**src/rtl/qos_wrr_scheduler.sv**
```systemverilog
// Weighted round-robin drain of four VC FIFOs onto one egress path with 1-cycle read latency.
// Optional VC0 strict priority is enabled by defining QOS_STRICT_PRIO_EN.
module qos_wrr_scheduler #(
  parameter int unsigned W0    = 4,
  parameter int unsigned W1    = 3,
  parameter int unsigned W2    = 2,
  parameter int unsigned W3    = 1,
  parameter int unsigned CNT_W = 4
) (
  input  logic       CLK,
  input  logic       RESET_L,
  input  logic       ENABLE,
  input  logic [3:0] EMPTY_IN,
  input  logic [3:0] ALMOST_EMPTY_IN,
  input  logic       DEST_FULL_IN,
  output logic [3:0] POP_OUT,
  output logic [1:0] VC_SEL_OUT,
  output logic       VALID_OUT,
  output logic       IDLE_OUT
);

  typedef enum logic [1:0] {
    ST_IDLE   = 2'd0,
    ST_SELECT = 2'd1,
    ST_SERVE  = 2'd2
  } state_e;

  localparam logic [CNT_W-1:0] WT0 = CNT_W'(W0);
  localparam logic [CNT_W-1:0] WT1 = CNT_W'(W1);
  localparam logic [CNT_W-1:0] WT2 = CNT_W'(W2);
  localparam logic [CNT_W-1:0] WT3 = CNT_W'(W3);
  localparam logic [3:0] WT_NZ = {(W3 != 32'd0), (W2 != 32'd0), (W1 != 32'd0), (W0 != 32'd0)};

  function automatic logic [CNT_W-1:0] weight_of(input logic [1:0] vc);
    case (vc)
      2'd0:    weight_of = WT0;
      2'd1:    weight_of = WT1;
      2'd2:    weight_of = WT2;
      2'd3:    weight_of = WT3;
      default: weight_of = WT3;
    endcase
  endfunction

  // Returns {found, index}; scanning far-to-near lets the VC nearest the pointer win.
  function automatic logic [2:0] rr_pick(input logic [3:0] elig, input logic [1:0] ptr);
    logic [1:0] idx;
    rr_pick = 3'b000;
    for (int k = 3; k >= 0; k--) begin
      idx = ptr + 2'(k);
      if (elig[idx]) begin
        rr_pick = {1'b1, idx};
      end else begin
        rr_pick = rr_pick;
      end
    end
  endfunction

  state_e           state_q, state_d;
  logic [1:0]       rr_ptr_q, rr_ptr_d;
  logic [1:0]       cur_vc_q, cur_vc_d;
  logic [CNT_W-1:0] credit_q, credit_d;
  logic             valid_q;
  logic [1:0]       vc_sel_q;
  logic             idle_q;

  logic [3:0] elig_s;
  logic [2:0] sel_s;
  logic       preempt_s;
  logic       pop_ok_s;

  assign elig_s = ~EMPTY_IN & WT_NZ;

  // Winner of the next SELECT and whether the current burst must yield to VC0.
  always_comb begin
`ifdef QOS_STRICT_PRIO_EN
    if (elig_s[0]) begin
      sel_s = 3'b100;
    end else begin
      sel_s = rr_pick(elig_s, rr_ptr_q);
    end
    preempt_s = (cur_vc_q != 2'd0) && elig_s[0];
`else
    sel_s     = rr_pick(elig_s, rr_ptr_q);
    preempt_s = 1'b0;
`endif
  end

  // Mealy pop strobe; the weight guard keeps a zero-weight VC from ever being read.
  always_comb begin
    POP_OUT  = 4'b0000;
    pop_ok_s = (state_q == ST_SERVE) && ENABLE && !EMPTY_IN[cur_vc_q] &&
               !DEST_FULL_IN && WT_NZ[cur_vc_q];
    if (pop_ok_s) begin
      POP_OUT = 4'b0001 << cur_vc_q;
    end else begin
      POP_OUT = 4'b0000;
    end
  end

  // Next-state logic; EMPTY is tested before backpressure so an empty VC always exits.
  always_comb begin
    state_d  = state_q;
    rr_ptr_d = rr_ptr_q;
    cur_vc_d = cur_vc_q;
    credit_d = credit_q;
    if (!ENABLE) begin
      state_d = ST_IDLE;
    end else begin
      case (state_q)
        ST_IDLE: begin
          if (|elig_s) begin
            state_d = ST_SELECT;
          end else begin
            state_d = ST_IDLE;
          end
        end
        ST_SELECT: begin
          if (sel_s[2]) begin
            cur_vc_d = sel_s[1:0];
            credit_d = weight_of(sel_s[1:0]);
            state_d  = ST_SERVE;
          end else begin
            state_d = ST_IDLE;
          end
        end
        ST_SERVE: begin
          if (EMPTY_IN[cur_vc_q]) begin
            state_d  = ST_SELECT;
            rr_ptr_d = cur_vc_q + 2'd1;
          end else if (pop_ok_s) begin
            credit_d = credit_q - CNT_W'(1);
            if ((credit_q == CNT_W'(1)) || ALMOST_EMPTY_IN[cur_vc_q] || preempt_s) begin
              state_d  = ST_SELECT;
              rr_ptr_d = cur_vc_q + 2'd1;
            end else begin
              state_d = ST_SERVE;
            end
          end else begin
            state_d = ST_SERVE;
          end
        end
        default: begin
          state_d = ST_IDLE;
        end
      endcase
    end
  end

  // State, arbitration and registered output flops.
  always_ff @(posedge CLK or negedge RESET_L) begin
    if (!RESET_L) begin
      state_q  <= ST_IDLE;
      rr_ptr_q <= 2'd0;
      cur_vc_q <= 2'd0;
      credit_q <= '0;
      valid_q  <= 1'b0;
      vc_sel_q <= 2'd0;
      idle_q   <= 1'b1;
    end else begin
      state_q  <= state_d;
      rr_ptr_q <= rr_ptr_d;
      cur_vc_q <= cur_vc_d;
      credit_q <= credit_d;
      valid_q  <= |POP_OUT;
      vc_sel_q <= cur_vc_q;
      idle_q   <= (state_d == ST_IDLE);
    end
  end

  assign VALID_OUT  = valid_q;
  assign VC_SEL_OUT = vc_sel_q;
  assign IDLE_OUT   = idle_q;

endmodule

```
**config.mk**
```make
export PLATFORM = ihp-sg13g2
export DESIGN_NAME = qos_wrr_scheduler
export DESIGN_NICKNAME = d
export VERILOG_FILES = /design/src/rtl/qos_wrr_scheduler.sv
export SDC_FILE = /design/constraint.sdc
export NUM_CORES = 1
export LEC_CHECK = 0
export ABC_AREA = 0
export BUFFER_PORTS_ARGS = -buffer_cell sg13g2_buf_4
export CAP_MARGIN = 5
export CORE_AREA = 20 20 83 86
export CTS_BUF_LIST = sg13g2_buf_4 sg13g2_buf_8 sg13g2_buf_16
export CTS_CLUSTER_DIAMETER = 200
export DETAILED_ROUTE_END_ITERATION = 10
export DIE_AREA = 0 0 103 106
export RECOVER_POWER = 100
export SLEW_MARGIN = 5
export SYNTH_ARGS = -nofsm -noshare
export SYNTH_HDL_FRONTEND = slang
export SYNTH_SLANG_ARGS = --single-unit
```
**constraint.sdc**
```tcl
create_clock -name CLK -period 3.2 [get_ports CLK]
set_clock_uncertainty 0.1 [all_clocks]
set_input_delay 0.64 -clock CLK [delete_from_list [all_inputs] [get_ports CLK]]
set_output_delay 0.64 -clock CLK [all_outputs]
set_load 0.005 [all_outputs]
```
==> flow_summary.toml, run 1 <==
[run_status]
status = "complete, no violations"

[yosys]
avgSynthCellArea_sq_um = 17.2
syn_area_sq_mm = 0.00148
syn_inst = 86
ys_seq_elements = 14
yosys.area.top_type_share = 0.464
synth_cell_types = 27
yosys_most_used_dff = "dfrbpq_1"
yosysSeqAreaShare = 0.464
synth_commonest_cells = "dfrbpq_1 (14), inv_1 (8), o21ai_1 (7)"
synth_area_leaders = "dfrbpq_1 (46%), mux4_1 (5.2%), mux2_1 (4.9%)"
synth.largest_area_cell = "dfrbpq_1"
synth_most_common_cell = "dfrbpq_1"
yosys_warnings = 1
syn-num-nets = 98

[clocking]
cts_tree = "built"
clock_latency_ns = 0.17
clk_pin_slew_ns = 0.04
cts-root-buf = "buf_4"
htree_levels = 1
clockBufferDepth = 2
numCtsBuffers = 3
postCtsSetupBuffers = 0
cts_resized = 0
postCtsHoldBufs = 0
clock_sinks = 14

[placement]
post-dp-hpwl_um = 2190
place_congestion = 0.518
portBuffers = 19

[grt]
grt_overflow_total = 0
grt_pass1_vias = 727
grt_max_degree = 9
antenna_found_initial = 0
grt_first_pass_wirelength_um = 4550
grt_use_total = 0.0382

[worst_setup_path]
end_kind = "output pin"
worstSetupPathType = "in2out"
cp-endpoint = "POP_OUT[0]"
cp-start-kind = "primary input"
r2r_end = "credit_q[3]"
critical_path.reg2reg.startpoint = "cur_vc_q[0]"
required_ns = 2.46
critPathMaxFanout = 6
crit_arrival_ns = 1.56
reg2reg_slack_ns = 1.68
r2r_cells = 6
crit_path_start = "EMPTY_IN[1]"

[route]
drc = 0
route.vias.total = 712
antenna_left = 0
dr_wl_metal4_um = 144
drt_pass1_iterations = 4
finalWirelength_um = 2740
routedWlPerCell_um = 25.8
vias_per_cell = 6.72
drt-metal2-wl_um = 1330
wl_metal3_um = 1260
drtIter0Drc = 122

[finish]
utilization = 0.457
layout-drive-gt1-share = 0.113
area_growth_pct = 16.7
multi_input_area_sq_um = 668
nNetsFinal = 120
seq_area_sq_um = 686
nFillCells = 238
insertedDiodeCount = 0

[sta]
fin_crit_ns = 2.30
slew_headroom = 0.905
final_hold_viol_count = 0
fmax_ghz = 0.435
fanout_violations = 0
post-route-period-util = 0.719
rsz0062_at_grt = "false"
setup_viol = 0
worst-slew-pin-transition_ns = 0.238
tns_ns = 0
slew_viol_final = 0

[pwr]
seq_power_share = 0.621
switching_power_w = 0.000144
p_comb_frac = 0.265
power_density_mw_per_mm2 = 344
p_sw_frac = 0.244
vdd_ir_drop_max_mv = 1.37
p_clk_frac = 0.114
power_leakage_nw = 134
intPower_w = 0.000448

[die]
rows = 16
chipWidth_um = 103
core_area_sq_mm = 0.00377
die_area_sq_mm = 0.0109
die_h_um = 106
initial_core_util = 0.391
n_tap_cell = 0
io_pins = 20

[min_path]
holdPathStages = 1
min-delay-path-class = "reg2reg"

[job]
drv_cap = 0
-- per-layer routing --
| layer | up-vias | global-route usage | share of wire |
|---|---|---|---|
| Metal2 | 333 | 0.105 | 0.49 |
| Metal3 | 26 | 0.0540 | 0.46 |
| Metal1 | 353 | - | - |
| Metal4 | 0 | 0.00184 | 0.053 |
| Metal5 | - | 0 | 0 |
-- metrics by stage --
step / hold WS [ns] / std cells / power, W / cell area [sq um] / setup slack (ns)
global route: 0.250 / 106 / 0.000626 / 1720 / 0.841
detailed placement: 0.216 / 103 / 0.000534 / 1710 / 1.00
floorplan: 0.0922 / 86 / 0.000489 / 1480 / 1.32
finish: 0.231 / 106 / 0.000593 / 1720 / 0.899
global placement: 0.216 / 103 / 0.000532 / 1710 / 1.02
CTS: 0.232 / 106 / 0.000603 / 1760 / 0.998
-- logic make-up after synthesis --
kind of cell    share of synthesized area
xor+xnor                           0.0295
simple gates                        0.211
compound gates                      0.123
flops                               0.464
mux                                 0.101
buf+inv                            0.0713
-- worst min-delay path by stage --
stage           startpoint       endpoint
4_1_cts         state_q[0]     state_q[0]
3_5_place_dp    state_q[0]     state_q[0]
6_report        state_q[0]     state_q[0]
5_1_grt        cur_vc_q[1]  VC_SEL_OUT[1]
2_1_floorplan  cur_vc_q[1]  VC_SEL_OUT[1]
3_3_place_gp    state_q[0]     state_q[0]
-- layout make-up --
class	instances	area share
Inverter	8	0.0253
Clock buffer	3	0.0253
Timing Repair Buffer	22	0.164
Multi-Input combinational cell	59	0.387
Sequential cell	14	0.398
-- state kept, by name (all words and copies together), names as in the netlist --
register	cells
credit_q	4
VC_SEL_OUT	2
cur_vc_q	2
rr_ptr_q	2
state_q	2
IDLE_OUT	1
VALID_OUT	1
-- cells in the final DEF, fill, tap and decap left out --
cell and count:
and2_1 2, dlygate4sd2_1 8, mux4_1 2, buf_1 5, nor4_1 1, mux2_1 4, a21oi_1 6, nor2b_1 2
buf_4 12, a22oi_1 1, inv_1 8, nand2_1 4, or2_1 1, a21o_1 3, nor2_1 3, nand3_1 1
nand2b_1 6, nand4_1 2, nand3b_1 1, a221oi_1 1, o21ai_1 7, nor3_1 7, or3_1 2, xor2_1 3
dfrbpq_1 14
-- power by group through the flow --
stage               clock network, W  registers, W  logic (W)
detailed placement                 0      0.000374   0.000159
global placement                   0      0.000373   0.000159
finish                     0.0000677      0.000368   0.000157
CTS                        0.0000705      0.000371   0.000161
global route               0.0000774      0.000374   0.000174
floorplan                          0      0.000348   0.000141
-- worst max-delay path, stage by stage --
cell and delay (ns):
buf_1 0.10, mux4_1 0.21, or3_1 0.17, buf_1 0.13, nor3_1 0.09, dlygate4sd2_1 0.22
(Power assumes the default switching activity.)
==> run 2, diff against run 1 <==
==> constraint.sdc (replaced) <==
create_clock -name CLK -period 2.1 [get_ports CLK]
set_clock_uncertainty 0.1 [all_clocks]
set_input_delay 0.42 -clock CLK [delete_from_list [all_inputs] [get_ports CLK]]
set_output_delay 0.42 -clock CLK [all_outputs]
set_load 0.005 [all_outputs]
==> run 2 against run 1 <==
Effect of this change:
- hold slack worse by 0.0069 ns
- global-route usage is 0.28 points lower
- non-clock buffer count stayed put
- sequential power is 51% higher
- critical path type is now reg2out
- largest power group unchanged
- highest routed layer unchanged
==> flow_summary.toml, run 2 (same netlist as run 1, synthesis figures left out) <==
[run_status]
status = "complete, no violations"

[worst_setup_path]
cp_num_cells = 4
critical_path.reg2reg.startpoint = "cur_vc_q[0]"
r2r_end = "credit_q[3]"
worstSetupPathType = "reg2out"
critPathTopFamily = "flip-flops"
crit_arrival_ns = 1.26
reg2reg_slack_ns = 0.59
critPathMaxFanout = 8
cp-start-kind = "flop"
r2r_cells = 6
cp_slowest_cell = "dfrbpq_1"
crit_path_start = "cur_vc_q[0]"
cpPeakStageDelay_ns = 0.30
end_kind = "output pin"
crit_buf_inv = 1
required_ns = 1.58
cp-endpoint = "POP_OUT[1]"
cp_cell_sequence = "mux4_1 > or3_1 > nor3_1 > dlygate4sd2_1"

[die]
n_tap_cell = 0
core_area_sq_mm = 0.00377
die_h_um = 106
initial_core_util = 0.391
io_pins = 20
die_area_sq_mm = 0.0109
rows = 16
chipWidth_um = 103

[finish]
utilization = 0.457
layout_commonest_cell = "dfrbpq_1"
insertedDiodeCount = 0
nNetsFinal = 120
largest_register = "credit_q"
final_cell_mix = "dfrbpq_1 (14), buf_4 (12), inv_1 (8), dlygate4sd2_1 (8)"
nFillCells = 236
layout-drive-gt1-share = 0.113
area_growth_pct = 16.7
final_area_sq_mm = 0.00172
largest_reg_flops = 4

[sta]
whs_ns = 0.224
setup_viol = 0
fanout_violations = 0
rsz0062_at_grt = "false"
fin_crit_ns = 1.78
slew_headroom = 0.913
final_hold_viol_count = 0
slew_viol_final = 0
tns_ns = 0
post-route-period-util = 0.847
worst-slew-pin-transition_ns = 0.219
fmax_ghz = 0.562

[grt]
grt_use_total = 0.0354
grt_first_pass_wirelength_um = 4280
grt_overflow_total = 0
grt_pass1_vias = 682
antenna_found_initial = 0
grt_max_degree = 9

[placement]
portBuffers = 19
place_congestion = 0.519
place_area_sq_mm = 0.00171
post-dp-hpwl_um = 2060

[clocking]
htree_levels = 1
clk_pin_slew_ns = 0.05
clockBufferDepth = 2
cts_tree = "built"
postCtsSetupBuffers = 0
cts-root-buf = "buf_4"
clock_latency_ns = 0.18
clock_sinks = 14
cts_resized = 0
numCtsBuffers = 3
postCtsHoldBufs = 0

[route]
vias_per_cell = 6.31
drt-metal2-wl_um = 1380
drt_pass1_iterations = 4
route.vias.total = 669
dr_wl_metal4_um = 19
wl_metal3_um = 1160
drtIter0Drc = 26
routedWlPerCell_um = 24.2
finalWirelength_um = 2570
antenna_left = 0
drc = 0

[min_path]
min-delay-path-class = "reg2reg"

[job]
drv_cap = 0

[pwr]
power_leakage_nw = 136
power_density_mw_per_mm2 = 523
power_w = 0.000901
vdd_ir_drop_max_mv = 2.20
run 2: cell counts in the layout (fill, tap and decap cells not counted):
Identical to the previous run, type by type.
run 2: layout make-up:
cell class / count / area [sq um] / share of cell area
Sequential cell: 14 / 686 / 0.398
Multi-Input combinational cell: 59 / 668 / 0.387
Clock buffer: 3 / 43.5 / 0.0253
Inverter: 8 / 43.5 / 0.0253
Timing Repair Buffer: 22 / 283 / 0.164
run 2: metrics by stage:
| step | cells | setup WS, ns |
|---|---|---|
| after global routing | 106 | 0.197 |
| after floorplan | 86 | 0.661 |
| final | 106 | 0.320 |
| after global placement | 103 | 0.476 |
| after CTS | 106 | 0.375 |
| after detailed placement | 103 | 0.465 |
run 2: worst reg2reg max path, delay by kind of cell (launching register included):
kind                      cells  stage delay, ns
buffers and inverters         1            0.14
muxes                         1            0.28
xor gates and xnor gates      1            0.14
DFF                           1            0.30
and+or+nand+nor               3            0.44
run 2: layer usage:
metal	up-vias	part of all wire	track usage
Metal1	354	-	-
Metal3	6	0.45	0.0533
Metal5	-	0	0
Metal2	309	0.54	0.0947
Metal4	0	0.0074	0
run 2: power by group:
| group | internal (W) | switching, W | total [W] |
|---|---|---|---|
| logic | 0.000143 | 0.0000956 | 0.000239 |
| clock network | 0.0000528 | 0.0000548 | 0.000108 |
| registers | 0.000486 | 0.0000683 | 0.000555 |
run 2: worst min-delay path by stage:
stage | to | slack, ns | from | cells after the start
CTS | VC_SEL_OUT[1] | 0.23 | cur_vc_q[1] | 0
global route | VC_SEL_OUT[1] | 0.26 | cur_vc_q[1] | 0
floorplan | VC_SEL_OUT[1] | 0.09 | cur_vc_q[1] | 0
detailed placement | state_q[0] | 0.22 | state_q[0] | 1
finish | credit_q[2] | 0.22 | credit_q[2] | 2
global placement | state_q[0] | 0.22 | state_q[0] | 1
